`src/rtl/tsense_pkg.sv`:
```
// Shared definitions for the temperature-sensor phase sequencer.
//   - FSM state encoding (state_t plus ST_* constants)
//   - charge-switch patterns for the sw[3:0] bus (bit0 PA .. bit3 PD)
//   - phase-timer width and the trim mid-code helper
package tsense_pkg;

  localparam int ST_W  = 4;
  localparam int TMR_W = 16;

  typedef logic [ST_W-1:0] state_t;

  // ST_RST only exists while reset is held; the first clock after
  // release moves to PRECHG so the full precharge length is visible.
  localparam state_t ST_RST       = 4'd0;
  localparam state_t ST_PRECHG    = 4'd1;
  localparam state_t ST_SETUP_BIG = 4'd2;
  localparam state_t ST_SETUP_DIO = 4'd3;
  localparam state_t ST_IDLE      = 4'd4;
  localparam state_t ST_BIG       = 4'd5;
  localparam state_t ST_DIO       = 4'd6;
  localparam state_t ST_HCHG      = 4'd7;
  localparam state_t ST_LCHG      = 4'd8;
  localparam state_t ST_DONE      = 4'd9;
  localparam state_t ST_GAP       = 4'd10;

  localparam logic [3:0] SW_PRECHG = 4'b1110;
  localparam logic [3:0] SW_HCHG   = 4'b0011;
  localparam logic [3:0] SW_LCHG   = 4'b0101;
  localparam logic [3:0] SW_OFF    = 4'b0000;

  // Mid-scale trim code for a w-bit trim DAC.
  function automatic int trim_mid(input int w);
    return 1 << (w - 1);
  endfunction

endpackage

```
`src/rtl/tsense_phase_timer.sv`:
```
// Loadable down-counter that times every sequencer phase.
// Ports:
//   clk, reset   clock, asynchronous active-high reset
//   load         load load_val (phase length - 1) on this edge
//   load_val     value to load
//   last         counter is 0: current cycle is the last of the phase
//   last_nxt     counter will be 0 after this edge (for registered strobes)
module tsense_phase_timer
  import tsense_pkg::*;
#(
  parameter int CNT_W = TMR_W
) (
  input  logic             clk,
  input  logic             reset,
  input  logic             load,
  input  logic [CNT_W-1:0] load_val,
  output logic             last,
  output logic             last_nxt
);

  logic [CNT_W-1:0] cnt_q, cnt_d;

  always_comb begin
    cnt_d = cnt_q;
    if (load)
      cnt_d = load_val;
    else if (cnt_q != '0)
      cnt_d = cnt_q - 1'b1;
  end

  always_ff @(posedge clk or posedge reset) begin
    if (reset) cnt_q <= '0;
    else       cnt_q <= cnt_d;
  end

  assign last     = (cnt_q == '0);
  assign last_nxt = (cnt_d == '0);

endmodule

```
`src/rtl/tsense_seq.sv`:
```
// Phase sequencer for the switched-capacitor temperature-sensor front end.
// Runs precharge and a bias-trim calibration after reset, then on each
// start performs NCYC charge-balancing cycles on the selected diode
// channel and reports the number of cmp=1 decisions.
// Ports:
//   clk, reset            clock, asynchronous active-high reset
//   start                 conversion request (honoured in IDLE only)
//   recal                 calibration request (latched at any time)
//   cmp                   comparator decision
//   phi1, big_en, phi2    diode phase switches / big-current enable
//   sw[3:0]               charge switches PA..PD
//   prechg, cmp_strobe    precharge enable, comparator latch strobe
//   chan_sel[NCH-1:0]     one-hot active channel
//   trim[TRIM_W-1:0]      bias trim code
//   busy, valid, result   status, result strobe, result count
// Build option: define TSENSE_NONOVL_EN to insert GAP_CYC all-off clocks
// between adjacent diode / charge phases.
module tsense_seq
  import tsense_pkg::*;
#(
  parameter int NCH         = 4,
  parameter int NCYC        = 64,
  parameter int PRECHG_CYC  = 21,
  parameter int BIG_CYC     = 8,
  parameter int DIODE_CYC   = 8,
  parameter int CHG_CYC     = 5,
  parameter int SETUP_STEPS = 7,
  parameter int TRIM_W      = 6,
  parameter int GAP_CYC     = 1
) (
  input  logic                      clk,
  input  logic                      reset,
  input  logic                      start,
  input  logic                      recal,
  input  logic                      cmp,
  output logic                      phi1,
  output logic                      phi2,
  output logic                      big_en,
  output logic [3:0]                sw,
  output logic                      prechg,
  output logic                      cmp_strobe,
  output logic [NCH-1:0]            chan_sel,
  output logic [TRIM_W-1:0]         trim,
  output logic                      busy,
  output logic                      valid,
  output logic [$clog2(NCYC+1)-1:0] result
);

  localparam int RES_W  = $clog2(NCYC + 1);
  localparam int STEP_W = $clog2(SETUP_STEPS + 1);
  localparam logic [TRIM_W-1:0] TRIM_MID = TRIM_W'(trim_mid(TRIM_W));

  state_t              state_q, state_d, tgt;
  logic [STEP_W-1:0]   step_q, step_d;
  logic [RES_W-1:0]    cyc_q, cyc_d, hits_q, hits_d, result_q, result_d;
  logic [TRIM_W-1:0]   trim_q, trim_d;
  logic [NCH-1:0]      chan_q, chan_d;
  logic                recal_pend_q, recal_pend_d;
  logic                start_pend_q, start_pend_d;
  logic                go;
  logic                tmr_load, tmr_last, tmr_last_nxt;
  logic [TMR_W-1:0]    tmr_val;

  logic                phi1_q, phi1_d, phi2_q, phi2_d, big_en_q, big_en_d;
  logic                prechg_q, prechg_d, strobe_q, strobe_d;
  logic                busy_q, busy_d, valid_q, valid_d;
  logic [3:0]          sw_q, sw_d;

`ifdef TSENSE_NONOVL_EN
  state_t              ret_q, ret_d;

  // Leaving any switch-driving phase goes through an all-off gap.
  function automatic logic is_phase(input state_t s);
    return (s == ST_SETUP_BIG) || (s == ST_SETUP_DIO) || (s == ST_BIG) ||
           (s == ST_DIO) || (s == ST_HCHG) || (s == ST_LCHG);
  endfunction
`endif

  // Timer reload value (length - 1) for the phase being entered.
  function automatic logic [TMR_W-1:0] phase_len(input state_t s);
    int n;
    case (s)
      ST_PRECHG:              n = PRECHG_CYC;
      ST_SETUP_BIG, ST_BIG:   n = BIG_CYC;
      ST_SETUP_DIO, ST_DIO:   n = DIODE_CYC;
      ST_HCHG, ST_LCHG:       n = CHG_CYC;
      ST_GAP:                 n = GAP_CYC;
      default:                n = 1;
    endcase
    return TMR_W'(n - 1);
  endfunction

  // One trim step: cmp=1 means bias too high, step down; saturating.
  function automatic logic [TRIM_W-1:0] trim_step(input logic [TRIM_W-1:0] t,
                                                   input logic dn);
    if (dn) return (t == '0) ? t : t - 1'b1;
    return (t == '1) ? t : t + 1'b1;
  endfunction

  tsense_phase_timer #(.CNT_W(TMR_W)) u_timer (
    .clk      (clk),
    .reset    (reset),
    .load     (tmr_load),
    .load_val (tmr_val),
    .last     (tmr_last),
    .last_nxt (tmr_last_nxt)
  );

  always_comb begin
    state_d      = state_q;
    step_d       = step_q;
    cyc_d        = cyc_q;
    hits_d       = hits_q;
    result_d     = result_q;
    trim_d       = trim_q;
    chan_d       = chan_q;
    recal_pend_d = recal_pend_q | recal;
    start_pend_d = start_pend_q;
    go           = 1'b0;
    tgt          = state_q;
`ifdef TSENSE_NONOVL_EN
    ret_d        = ret_q;
`endif

    case (state_q)
      ST_RST: begin
        go  = 1'b1;
        tgt = ST_PRECHG;
      end
      ST_PRECHG: if (tmr_last) begin
        go     = 1'b1;
        tgt    = ST_SETUP_BIG;
        step_d = '0;
      end
      ST_SETUP_BIG: if (tmr_last) begin
        go  = 1'b1;
        tgt = ST_SETUP_DIO;
      end
      ST_SETUP_DIO: if (tmr_last) begin
        go     = 1'b1;
        trim_d = trim_step(trim_q, cmp);
        if (step_q == STEP_W'(SETUP_STEPS - 1)) begin
          tgt = ST_IDLE;
        end else begin
          tgt    = ST_SETUP_BIG;
          step_d = step_q + 1'b1;
        end
      end
      ST_IDLE: begin
        // Recal wins; a coincident start is parked until calibration ends.
        if (recal_pend_q | recal) begin
          go           = 1'b1;
          tgt          = ST_SETUP_BIG;
          step_d       = '0;
          recal_pend_d = 1'b0;
          start_pend_d = start_pend_q | start;
        end else if (start | start_pend_q) begin
          go           = 1'b1;
          tgt          = ST_BIG;
          cyc_d        = '0;
          hits_d       = '0;
          start_pend_d = 1'b0;
        end
      end
      ST_BIG: if (tmr_last) begin
        go  = 1'b1;
        tgt = ST_DIO;
      end
      ST_DIO: if (tmr_last) begin
        go  = 1'b1;
        tgt = cmp ? ST_HCHG : ST_LCHG;
      end
      ST_HCHG, ST_LCHG: if (tmr_last) begin
        go = 1'b1;
        if (cyc_q == RES_W'(NCYC - 1)) begin
          tgt = ST_DONE;
        end else begin
          tgt   = ST_BIG;
          cyc_d = cyc_q + 1'b1;
        end
      end
      ST_DONE: begin
        go  = 1'b1;
        tgt = ST_IDLE;
      end
`ifdef TSENSE_NONOVL_EN
      ST_GAP: if (tmr_last) begin
        go  = 1'b1;
        tgt = ret_q;
      end
`endif
      default: begin
        go  = 1'b1;
        tgt = ST_IDLE;
      end
    endcase

    tmr_load = go;
    tmr_val  = phase_len(tgt);
    if (go) begin
`ifdef TSENSE_NONOVL_EN
      if (is_phase(state_q)) begin
        state_d = ST_GAP;
        ret_d   = tgt;
        tmr_val = phase_len(ST_GAP);
      end else begin
        state_d = tgt;
      end
`else
      state_d = tgt;
`endif
    end

    // Count on entry to HCHG so each charge phase adds exactly one.
    if (state_d == ST_HCHG && state_q != ST_HCHG)
      hits_d = hits_q + 1'b1;

    if (state_d == ST_DONE && state_q != ST_DONE) begin
      result_d = hits_q;
      chan_d   = {chan_q[NCH-2:0], chan_q[NCH-1]};
    end
  end

  // Outputs are decoded from the next state so they switch on the same
  // edge as the state; the strobe marks the final cycle of a diode phase.
  always_comb begin
    phi1_d   = (state_d == ST_BIG) || (state_d == ST_SETUP_BIG);
    big_en_d = phi1_d;
    phi2_d   = (state_d == ST_DIO) || (state_d == ST_SETUP_DIO);
    strobe_d = phi2_d && tmr_last_nxt;
    prechg_d = (state_d == ST_PRECHG);
    busy_d   = (state_d != ST_IDLE);
    valid_d  = (state_d == ST_DONE);
    case (state_d)
      ST_PRECHG: sw_d = SW_PRECHG;
      ST_HCHG:   sw_d = SW_HCHG;
      ST_LCHG:   sw_d = SW_LCHG;
      default:   sw_d = SW_OFF;
    endcase
  end

  always_ff @(posedge clk or posedge reset) begin
    if (reset) begin
      state_q      <= ST_RST;
      step_q       <= '0;
      cyc_q        <= '0;
      hits_q       <= '0;
      result_q     <= '0;
      trim_q       <= TRIM_MID;
      chan_q       <= NCH'(1);
      recal_pend_q <= 1'b0;
      start_pend_q <= 1'b0;
      phi1_q       <= 1'b0;
      phi2_q       <= 1'b0;
      big_en_q     <= 1'b0;
      prechg_q     <= 1'b0;
      strobe_q     <= 1'b0;
      busy_q       <= 1'b0;
      valid_q      <= 1'b0;
      sw_q         <= SW_OFF;
`ifdef TSENSE_NONOVL_EN
      ret_q        <= ST_IDLE;
`endif
    end else begin
      state_q      <= state_d;
      step_q       <= step_d;
      cyc_q        <= cyc_d;
      hits_q       <= hits_d;
      result_q     <= result_d;
      trim_q       <= trim_d;
      chan_q       <= chan_d;
      recal_pend_q <= recal_pend_d;
      start_pend_q <= start_pend_d;
      phi1_q       <= phi1_d;
      phi2_q       <= phi2_d;
      big_en_q     <= big_en_d;
      prechg_q     <= prechg_d;
      strobe_q     <= strobe_d;
      busy_q       <= busy_d;
      valid_q      <= valid_d;
      sw_q         <= sw_d;
`ifdef TSENSE_NONOVL_EN
      ret_q        <= ret_d;
`endif
    end
  end

  assign phi1       = phi1_q;
  assign phi2       = phi2_q;
  assign big_en     = big_en_q;
  assign sw         = sw_q;
  assign prechg     = prechg_q;
  assign cmp_strobe = strobe_q;
  assign chan_sel   = chan_q;
  assign trim       = trim_q;
  assign busy       = busy_q;
  assign valid      = valid_q;
  assign result     = result_q;

endmodule

```
`config.mk`:
```
export PLATFORM = ihp-sg13g2
export DESIGN_NAME = tsense_seq
export DESIGN_NICKNAME = d
export VERILOG_FILES = /design/src/rtl/tsense_pkg.sv /design/src/rtl/tsense_phase_timer.sv /design/src/rtl/tsense_seq.sv
export SDC_FILE = /design/constraint.sdc
export NUM_CORES = 1
export LEC_CHECK = 0
export BUFFER_PORTS_ARGS = -buffer_cell sg13g2_buf_4
export CAP_MARGIN = 10
export CORE_MARGIN = 20
export CORE_UTILIZATION = 60
export CTS_CLUSTER_SIZE = 5
export DETAILED_ROUTE_END_ITERATION = 8
export GPL_TIMING_DRIVEN = 0
export PLACE_DENSITY = 0.87
export SLEW_MARGIN = 10
export SYNTH_ARGS = -nofsm -noshare
export SYNTH_HDL_FRONTEND = slang
export SYNTH_SLANG_ARGS = --single-unit
```
`constraint.sdc`:
```
create_clock -name clk -period 2.9 [get_ports clk]
set_input_delay 0.435 -clock clk [delete_from_list [all_inputs] [get_ports clk]]
set_output_delay 0.435 -clock clk [all_outputs]
set_load 0.02 [all_outputs]
```
# After elaboration in Yosys (flattened, before gate mapping)
# Memories as Yosys holds them, arrays and structs flattened.
# Cells that the tools add are included.
# word_totals
register_bits	66
memories	1
rom_bits	64
inputBits	5
word_cells	124
output_inout_bits	28
# op_classes
bitwise_logic	2
mux	42
reduce_logical	22
n_eq_ne	33
add_sub_neg	7
# memory_table
memory	depth	width	rd	rd_clocked_by_memory_dff	write_ports	line_no	source
(no name shown)	16	4	1	0	0	tsense_seq.sv:82	case (s)
# op_table
op	n
4-bit two-way mux	11
7-bit two-way mux	6
16-bit logical NOT	2
16-bit two-way mux	2
4-bit case mux with 8 select lines	1
4-bit by 3-bit equality test with 1-bit output, second input constant	7
6-bit two-way mux	4
2-bit inequality test, second input constant	9
4-bit by 2-bit equality test with 1-bit output, second input constant	4
16-bit nonzero test	1
16-bit by 1-bit subtractor with 16-bit output, second input constant	1
16-bit by 2-bit subtractor with 16-bit output, second input constant	1
3-bit two-way mux	5
7-bit by 1-bit adder with 7-bit output, second input constant	2
7-bit case mux with 2 select lines	1
4-bit equality test, second input constant	3
4-bit case mux with 3 select lines	1
5-bit AND reduction	2
1-bit two-way mux	9
3-bit case mux with 3 select lines	1
4-bit by 1-bit equality test with 1-bit output, second input constant	2
4-bit by 3-bit inequality test with 1-bit output, second input constant	2
2-bit nonzero test	4
7-bit by 6-bit equality test with 1-bit output, second input constant	1
20 further kinds	24

# Longest topological paths before layout
# Gate-level depths: netlist of run 1.
# depth
ltp_word	9
depth_mapped	9
ltp_nobuf	7

# By module
# A second synthesis of run 1 with hierarchy kept.
# hier_totals
hier_cells	377
hier_area_um2	6343.0
# modules_own_cells
module	cells_each	instances	area_per_inst_um2
tsense_seq	263	1	4508.7
tsense_phase_timer	114	1	1834.3

# Worst setup path after synthesis of run 1
# No wires, ideal clock.
# synth_path
kind	flip-flop to flip-flop
start	register u_timer.cnt_q[0]
end	register u_timer.cnt_q[2]
stages_incl_launch_ff	8
t_arrival_ns	1.499
synth_period_minus_slack_ns	1.623
path_slack_ns	1.277
required_time_ns	2.776
setup_ns	0.124
cell_sequence	dfrbpq_1 -> nor4_2 -> nand3_1 -> nor2_2 -> nand3b_1 -> a221oi_1 -> nor2b_1 -> o21ai_1
# synth_via
elab_chain_cells	6
word_cells_on_any_way	16
classes_between	2 x add/sub; 11 x mux; 2 x reduce/logical; 1 x memory
# synth_lines
item	line_no	source
start, declared	tsense_phase_timer.sv:21	logic [CNT_W-1:0] cnt_q, cnt_d;
start signal, assigned	tsense_phase_timer.sv:33	else cnt_q <= cnt_d;
16-bit logical NOT	tsense_phase_timer.sv:36	assign last = (cnt_q == '0);
4-bit two-way mux (tied with other cells)	tsense_seq.sv:173	ST_HCHG, ST_LCHG: if (tmr_last) begin
4-bit case mux with 8 select lines	tsense_seq.sv:125	case (state_q)
memory 16 x 4 bit	n/a	
16-bit by 2-bit subtractor with 16-bit output	tsense_seq.sv:90	return TMR_W'(n - 1);
16-bit two-way mux *	tsense_phase_timer.sv:25	if (load)
via u_timer.cnt_d[2]	tsense_phase_timer.sv:21	
# The timed path passes the listed nets; every way through them passes the cells marked *.
# A chain may end at the register's enable or synchronous reset.

# Worst setup path after layout of run 1
# layout_path
start	register u_timer.cnt_q[0]
end	register result_q[0] (netlist: result[0])
# layout_via
elab_chain_cells	6
word_cells_on_any_way	13
classes_between	1 x eq/ne; 10 x mux; 2 x reduce/logical
# layout_lines
item	line_no	source
16-bit logical NOT *	tsense_phase_timer.sv:36	
4-bit two-way mux (tied with other cells)	tsense_seq.sv:173	
4-bit case mux with 8 select lines or 1-bit case mux with 2 select lines (tied branches)	tsense_seq.sv:125	
4-bit two-way mux *	tsense_seq.sv:200	if (go) begin
via state_d[0]	tsense_seq.sv:53	state_t state_q, state_d, tgt;
4-bit equality test *	n/a	
via valid_d	tsense_seq.sv:66	logic busy_q, busy_d, valid_q, valid_d;
1-bit logical AND *	tsense_seq.sv:218	if (state_d == ST_DONE && state_q != ST_DONE) begin
end signal, assigned	tsense_seq.sv:269	result_q <= result_d;
end, declared	tsense_seq.sv:55	logic [RES_W-1:0] cyc_q, cyc_d, hits_q, hits_d, result_q, result_d;
# Marks and branches as above.

==> results of run 1 <==
-- state kept, by name, summed over array words and instances, names as in the netlist --
name	flops
cyc_q	7
chan_sel	4
cmp_strobe	1
busy	1
recal_pend_q	1
state_q	4
step_q	3
prechg	1
hits_q	7
u_timer.cnt_q	16
sw	3
start_pend_q	1
valid	1
phi2	1
big_en	1
result	7
trim	6
-- power breakdown --
group          internal, mW  switching (mW)
clock network         0.430           0.265
registers              1.57           0.143
logic                 0.433           0.559
-- stage by stage --
| stage | setup WS, ps | utilization, % | hold WS (ps) |
|---|---|---|---|
| floorplan | 1120 | - | 255 |
| global placement | 695 | 68.6 | 268 |
| detailed placement | 691 | 70.1 | 266 |
| CTS | 686 | 75.1 | 274 |
| global route | 514 | 75.1 | 271 |
| finish | 651 | 75.1 | 277 |
-- logic make-up (layout without fill, tap and decap cells) --
family | count (synthesis) | count (layout) | share of synthesized area, %
AND/OR/NAND/NOR | 149 | 149 | 22.6
AO/OA/AOI/OAI | 73 | 73 | 12.0
flip-flops | 65 | 65 | 53.2
buffers and inverters | 30 | 113 | 3.16
XOR/XNOR | 21 | 21 | 5.10
multiplexers | 13 | 13 | 3.94
-- layout make-up --
| class | count | area [sq um] | area share (%) |
|---|---|---|---|
| clock inverters | 15 | 81.6 | 1.16 |
| clock buffers | 17 | 392 | 5.55 |
| flip-flops and latches | 65 | 3180 | 45.1 |
| inverters | 20 | 109 | 1.54 |
| repair buffers | 51 | 602 | 8.54 |
| plain buffers | 10 | 79.8 | 1.13 |
| multi-input cells | 256 | 2610 | 37.0 |
-- layer usage --
metal	GRT usage (%)	vias to the layer above
Metal2	21.2	1289
Metal3	11.2	96
Metal1	-	1423
Metal5	0	-
Metal4	0.0239	4
-- cells in the mapped netlist, drive strengths merged (10+ instances only) --
cell type,instances
nor3,12
xor2,12
dfrbpq,65
buf,10
o21ai,34
inv,20
a21oi,25
nand3,19
nor2,35
nand2b,16
nand2,21
mux2,13
-- critical path, cell delays in order (launching register included) --
cell and delay, ps:
dfrbpq_1 220, nor4_2 310, nand3_1 230, nor2_2 110, buf_1 190, a221oi_1 210
nand2_2 120, and2_1 180, buf_4 130, buf_1 200, mux2_1 220
-- worst paths after layout --
check	from	endpoint	cells after the start	slack, ps
setup / recovery	u_timer.cnt_q[0]	result[0]	10	650
hold / removal	cyc_q[6]	cyc_q[6]	2	280
setup reg to reg	u_timer.cnt_q[0]	result[0]	10	650
hold reg to reg	cyc_q[6]	cyc_q[6]	2	280
max in group asynchronous	reset	chan_sel[1]	6	1740
min in group asynchronous	reset	trim[5]	4	590
==> out/metrics.yaml, run 1 <==
cts_buffers: 17
placementRows: 25
dp.cells: 402
clock_latency_ps: 330
grt_usage_pct: 7.80
core_sq_mm: 0.00939
violations: "max-fanout violations"
startpoint_type: "register"
ctsResizeCount: 0
drv_slew: 0
antenna_found_initial: 0
nWellTaps: 0
viasPerCell: 6.48
cts.sinks: 65
routed-via-count: 2812
p_leak_nw: 196
gp_congestion: 0.506
worstSetupEndpointType: "register"
grt_pass1_vias: 2791
synth_top_cell_by_area: "dfrbpq_1"
remaining_drc_errors: 0
final_cell_mix: "dfrbpq_1 (65), inv_1 (35), nor2_1 (34), o21ai_1 (34), buf_4 (34)"
critPathRequiredTime_ps: 3110
dr_wl_metal4_microns: 585
syn_area_sq_mm: 0.00598
die-height_microns: 140
peakVddDrop_uv: 8130
critical_path_class: "register to register"
hold_path_class: "register to register"
fin_tns_setup_ps: 0
syn-num-nets: 356
yosysWarnings: 1
status: "complete, but fails checks"
ioPinCount: 33
post_drt_wl_per_cell_microns: 24.4
synth_cells: 351
finalSetupViolCount: 0
cts_tree: "done"
io_buffers: 32
initial_core_util_pct: 63.7
drt-initial-drc-count: 231
layout_commonest_cell: "dfrbpq_1"
synth_seq_cells: 65
drtPass1Iterations: 4
clock_path_buffers: 2
cp.arrival_ps: 2460
path_clk_slew_ps: 30
final_nets: 426
cts_setup_buffers: 0
synthTopCellsByArea: "dfrbpq_1 (53%), o21ai_1 (5.2%), nor2_1 (4.1%)"
skew_ps: 3.07
fin_crit_ps: 2250
antenna_cells: 0
totalWireLength_microns: 10600
synth_top_area_share_pct: 53.2
postRouteAntennaNets: 0
period_share_pct: 77.6
maxCapViolCount: 0
finalHoldViolations: 0
synth_ff_type: "dfrbpq_1"
power.total_mw: 3.40
die_w_microns: 140
cts_hold_buf: 0
dp_hpwl_microns: 8170
area_delta_synth_final_pct: 18.0
drv_fanout: 1
top_layer: "Metal5"
cp_max_fo: 8
fill_cells: 389
grt_pass1_wl_microns: 17100
htreeDepth: 4
dieArea_sq_mm: 0.0196
grt_overflow: 0
dr_wl_metal3_microns: 4430
grt_max_degree: 17
relSlewSlack_pct: 83.9
yosysSeqAreaShare_pct: 53.2
post_synth_num_cell_types: 30
max_freq_ghz: 0.445
max_slew.worst_pin.slew_ps: 403
power_density_mw_per_mm2: 482
avgSynthCellArea_sq_um: 17.0
drive_gt1_share_pct: 12.2
rsz0062_at_grt: "no"
fin_area_sq_mm: 0.00706
stdcell_count: 434
clock-root-buffer: "buf_4"
placement.cell_area_sq_mm: 0.00658
wl_metal2_microns: 5570
Power figures use the tool's default switching activity.
==> run 2: changes to the inputs <==
- CORE_UTILIZATION: 60 -> 59
- PLACE_DENSITY: 0.87 -> 0.86
- clock period: 2.9 -> 2.3 ns (I/O delays scaled with it)
==> run 2 against run 1 <==
The flow still finishes with violations (max-fanout violations). Critical path depth increased by 1. Clock power increased by 26%. Clock skew increased by 1.1 ps. Critical path type unchanged. Die area increased by 1.2%. Fmax increased by 6.6%.
==> out/metrics.yaml, run 2 (synthesis gave the netlist of run 1 again) <==
status: "complete, but fails checks"
dp_hpwl_microns: 8070
drv_slew: 0
setup_slack_ps: 191
p_leak_nw: 199
fin_hold_ws_ps: 199
skew_ps: 4.16
relSlewSlack_pct: 85.2
worstSetupEndpointType: "register"
fill_cells: 401
grt_usage_pct: 7.82
critical_path_buf_inv_count: 4
die-height_microns: 141
drv_fanout: 1
cp.arrival_ps: 2320
path_clk_slew_ps: 30
max_stage_delay_ps: 230
dieArea_sq_mm: 0.0198
reg2regPathDepth: 11
initial_core_util_pct: 63.1
power.total_mw: 4.30
cp_max_fo: 8
antenna_cells: 0
period_share_pct: 91.7
drive_gt1_share_pct: 12.4
violations: "max-fanout violations"
grt_max_degree: 17
power_density_mw_per_mm2: 606
maxCapViolCount: 0
antenna_found_initial: 0
drtPass1Iterations: 4
cts.sinks: 65
largest_reg_flops: 16
fin_crit_ps: 2110
routed-via-count: 2819
core_sq_mm: 0.00948
layout_commonest_cell: "dfrbpq_1"
clock_path_buffers: 2
htreeDepth: 4
r2r_slack_ps: 190
hold_path_class: "input pin to register"
viasPerCell: 6.45
r2r_end: "result[0]"
regMostFlops: "u_timer.cnt_q"
post_drt_wl_per_cell_microns: 24.3
finalHoldViolations: 0
max_freq_ghz: 0.474
crit_top_cell: "buf_1"
startpoint_type: "register"
final_cell_mix: "dfrbpq_1 (65), inv_1 (35), nor2_1 (34), o21ai_1 (34), buf_4 (34)"
critPathRequiredTime_ps: 2510
gp_congestion: 0.506
grt_pass1_vias: 2727
r2r_start: "state_q[2]"
die_w_microns: 141
io_buffers: 32
min_to: "start_pend_q"
remaining_drc_errors: 0
hp-start: "start"
nWellTaps: 0
fin_tns_setup_ps: 0
placementRows: 25
cp_cell_sequence: "buf_1 > buf_1 > nor3_1 > nand2_1 > o21ai_1 > a221oi_1 > a21oi_1 > and2_1 > buf_4 > buf_1 > mux2_1"
cts_tree: "done"
dp_slack_ps: 134
max_slew.worst_pin.slew_ps: 372
totalWireLength_microns: 10600
critical_path_class: "register to register"
postRouteAntennaNets: 0
hold-path-cell-count: 3
peakVddDrop_uv: 8240
final_nets: 429
grt_pass1_wl_microns: 17300
ioPinCount: 33
clock-root-buffer: "buf_4"
crit_path_top_delay_cell: "nor3_1"
drt-initial-drc-count: 183
clock_latency_ps: 330
cts_buffers: 17
rsz0062_at_grt: "no"
finalSetupViolCount: 0
grt_overflow: 0
area_delta_synth_final_pct: 18.5
path_delay_family: "buffers and inverters"
## run 2: changes by cell type in the layout (fill, tap and decap cells not counted), sizes merged
cell,before,now
buf,78,81
## run 2: worst max path at each step
stage                startpoint         to  slack (ps)  cells past startpoint
3_5_place_dp   u_timer.cnt_q[0]  result[0]         130                     10
5_1_grt              state_q[0]  result[1]          50                      9
4_1_cts        u_timer.cnt_q[0]  result[0]         120                     10
3_3_place_gp              reset    trim[4]         190                      2
6_report             state_q[2]  result[0]         190                     11
2_1_floorplan             reset     big_en         610                      1
## run 2: worst min-delay path, cell delays in order
cell and delay [ps]:
buf_4 60, nand3_1 40, a21oi_1 60
## run 2: per-layer routing
metal	share of wire, %	wire length [microns]	global-route usage, %	vias up
Metal1	-	-	-	1432
Metal2	54	5790	21.2	1306
Metal3	42	4480	11.3	81
Metal4	3.3	356	0	0
Metal5	0	0	0	-
## run 2: area by class of cell
cell class                      instances  area [sq um]  area share (%)
Clock inverter                         15          81.6            1.15
Timing Repair Buffer                   54           624            8.80
Sequential cell                        65          3180            44.9
Inverter                               20           109            1.54
Buffer                                 10          79.8            1.13
Clock buffer                           17           392            5.53
Multi-Input combinational cell        256          2620            36.9
## run 2: through the flow
stage	instances	instance area [sq um]	util, %
2_1_floorplan	351	5980	-
3_3_place_gp	383	6440	68.0
3_5_place_dp	402	6580	69.4
4_1_cts	434	7060	74.4
5_1_grt	437	7090	74.8
6_report	437	7090	74.8
## run 2: timing repair
item / 4_1_cts / 5_1_grt
resized for setup: 0 / 1
endpoints found under the setup margin: 0 / 8
setup buffers: 0 / 3
hold buffers: 0 / 0
## run 2: power by group
| part | switching [mW] | internal [mW] |
|---|---|---|
| registers | 0.183 | 1.97 |
| clock network | 0.336 | 0.543 |
| logic | 0.710 | 0.553 |
==> run 3: changes to the inputs <==
- RECOVER_POWER: unset -> 50
- SYNTH_HIERARCHICAL: unset -> 1
==> run 3 against run 2 <==
The run ends with max-fanout violations, negative setup slack unresolved. Core utilization rose by 5.0 points. Cell count rose by 25%. Final area increased by 14%. Register-to-register slack worse by 460 ps. Synthesized cell count increased by 7.4%. Critical path type unchanged. Highest routed layer is now Metal5.
==> out/metrics.yaml, run 3 <==
antenna_cells: 0
status: "complete, but fails checks"
cp_max_fo: 6
antenna_found_initial: 0
path_clk_slew_ps: 40
layout_commonest_cell: "buf_1"
drv_fanout: 1
worstSetupEndpointType: "register"
die-height_microns: 144
cts_hold_buf: 0
hold_path_class: "input pin to register"
fin_tns_setup_ps: -266
cp.arrival_ps: 2780
yosysWarnings: 4
max_slew.worst_pin.slew_ps: 495
final_cell_mix: "buf_1 (99), dfrbpq_1 (62), o21ai_1 (37)"
dp_hpwl_microns: 8480
maxCapViolCount: 0
clock-root-buffer: "buf_4"
viasPerCell: 6.67
wl_metal2_microns: 7540
avgSynthCellArea_sq_um: 16.8
drv_slew: 0
startpoint_type: "register"
nWellTaps: 0
fin_crit_ps: 2570
area_delta_synth_final_pct: 27.6
violations: "max-fanout violations, negative setup slack"
p_leak_nw: 197
grt_overflow: 0
grt_usage_pct: 9.43
ioPinCount: 33
hold-path-cell-count: 3
placementRows: 26
routed-via-count: 3634
drt-initial-drc-count: 329
setup_slack_ps: -266
r2r_slack_ps: -270
fin_area_sq_mm: 0.00810
postRouteAntennaNets: 0
totalWireLength_microns: 14800
finalHoldViolations: 0
synth_top_area_share_pct: 50.2
drive_gt1_share_pct: 13.0
io_buffers: 31
yosys-top-cells-count: "dfrbpq_1 (65), o21ai_1 (37), nor2_1 (36)"
r2r_start: "u_timer/cnt_q[1]"
regMostFlops: "u_timer/cnt_q"
drtPass1Iterations: 4
cts.sinks: 65
syn_area_sq_mm: 0.00634
dr_wl_metal4_microns: 1460
yosysSeqAreaShare_pct: 50.2
power_density_mw_per_mm2: 426
critPathRequiredTime_ps: 2520
hp-start: "start"
remaining_drc_errors: 0
synth_ff_type: "dfrbpq_1"
clock_path_buffers: 2
initial_core_util_pct: 62.5
skew_ps: 6.53
relSlewSlack_pct: 80.3
max_freq_ghz: 0.390
gp_congestion: 0.468
synth_seq_cells: 65
final_nets: 537
die_w_microns: 144
rsz0062_at_grt: "yes"
core_sq_mm: 0.0101
cts_tree: "done"
dr_wl_metal3_microns: 5810
grt_pass1_vias: 3245
reg2regPathDepth: 18
synth_top_cell_by_area: "dfrbpq_1"
synth_cells: 377
placement.cell_area_sq_mm: 0.00716
finalSetupViolCount: 1
post_synth_num_cell_types: 41
r2r_end: "cmp_strobe"
min_to: "start_pend_q"
clock_latency_ps: 330
largest_reg_flops: 16
peakVddDrop_uv: 4340
dieArea_sq_mm: 0.0206
critical_path_class: "register to register"
dp_slack_ps: -717
post_drt_wl_per_cell_microns: 27.2
yosysMostFrequentCell: "dfrbpq_1"
synthTopCellsByArea: "dfrbpq_1 (50%), o21ai_1 (5.3%), nor2_1 (4.1%)"
cts_buffers: 17
period_share_pct: 112
htreeDepth: 4
grt_max_degree: 17
grt_pass1_wl_microns: 21600
==> run 3: cell count changes in the layout (fill, tap and decap cells not counted), sizes merged, moves of 4 or more <==
cell   previous run  this run
a21o              6        14
a21oi            25        19
and3              6         2
buf              81       142
nand2            21        27
nand3            19        13
nor2b             8        12
nor4              7        14
tielo             0        22
==> run 3: timing repair <==
item                                    CTS  global route
resized for setup                        14             5
setup buffers                            30            35
endpoints found under the setup margin   21            11
pin swaps                                12            10
==> run 3: worst max-delay path by stage <==
stage / start / to / slack (ps) / depth (start not counted)
after floorplan: u_timer/cnt_q[8] / cmp_strobe / -40 / 16
after detailed placement: u_timer/cnt_q[1] / cmp_strobe / -720 / 17
final: u_timer/cnt_q[1] / cmp_strobe / -270 / 18
after global placement: u_timer/cnt_q[1] / cmp_strobe / -380 / 16
after global routing: u_timer/cnt_q[3] / cmp_strobe / -370 / 18
after CTS: u_timer/cnt_q[8] / cmp_strobe / 8 / 18
==> run 3: cell families (layout without fill, tap and decap cells) <==
kind of cell,count (synthesis),in the layout,synth area share [%]
AO/OA/AOI/OAI,77,77,12.2
XOR/XNOR,18,18,4.12
buffers and inverters,33,180,4.49
flip-flops,65,65,50.2
multiplexers,14,14,4.09
other,1,22,0.114
AND/OR/NAND/NOR,169,169,24.8
==> run 3: final cells by class <==
cell class | instances | area, sq um
timing repair buffer | 115 | 1000
clock inverter | 15 | 81.6
fill | 355 | 2050
tie | 22 | 160
buffer | 11 | 198
clock buffer | 17 | 392
sequential | 65 | 3190
multi-input combinational | 278 | 2920
inverter | 22 | 158
==> run 3: power by group <==
group | internal [mW] | switching, mW
Clock | 0.543 | 0.364
Sequential | 1.75 | 0.129
Combinational | 0.324 | 0.337
==> run 3: per-layer routing <==
layer	GRT usage [%]	part of all wire [%]	vias up
Metal1	-	-	1667
Metal2	25.6	51	1707
Metal3	13.2	39	258
Metal4	0.481	9.8	2
Metal5	0	0.11	-
==> run 3: through the flow <==
step / power, mW / hold WS (ps) / std cells / utilization (%)
floorplan: 2.25 / 265 / 398 / -
global placement: 2.37 / 275 / 429 / 69.1
detailed placement: 2.41 / 290 / 451 / 70.6
CTS: 3.34 / 206 / 512 / 78.2
global route: 3.55 / 206 / 545 / 79.8
finish: 3.45 / 216 / 545 / 79.8
==> run 3: critical path: stages, from the launching register on <==
cell and delay [ps]:
dfrbpq_1 220, or4_1 260, nor3_2 170, nand2_2 110, inv_4 70, buf_16 80, buf_16 70, buf_1 90
and2_1 110, o21ai_1 60, a221oi_1 210, buf_1 150, xnor2_1 130, buf_1 100, nor4_2 140, nand4_1 120
a22oi_1 110, and4_1 170, and2_1 80
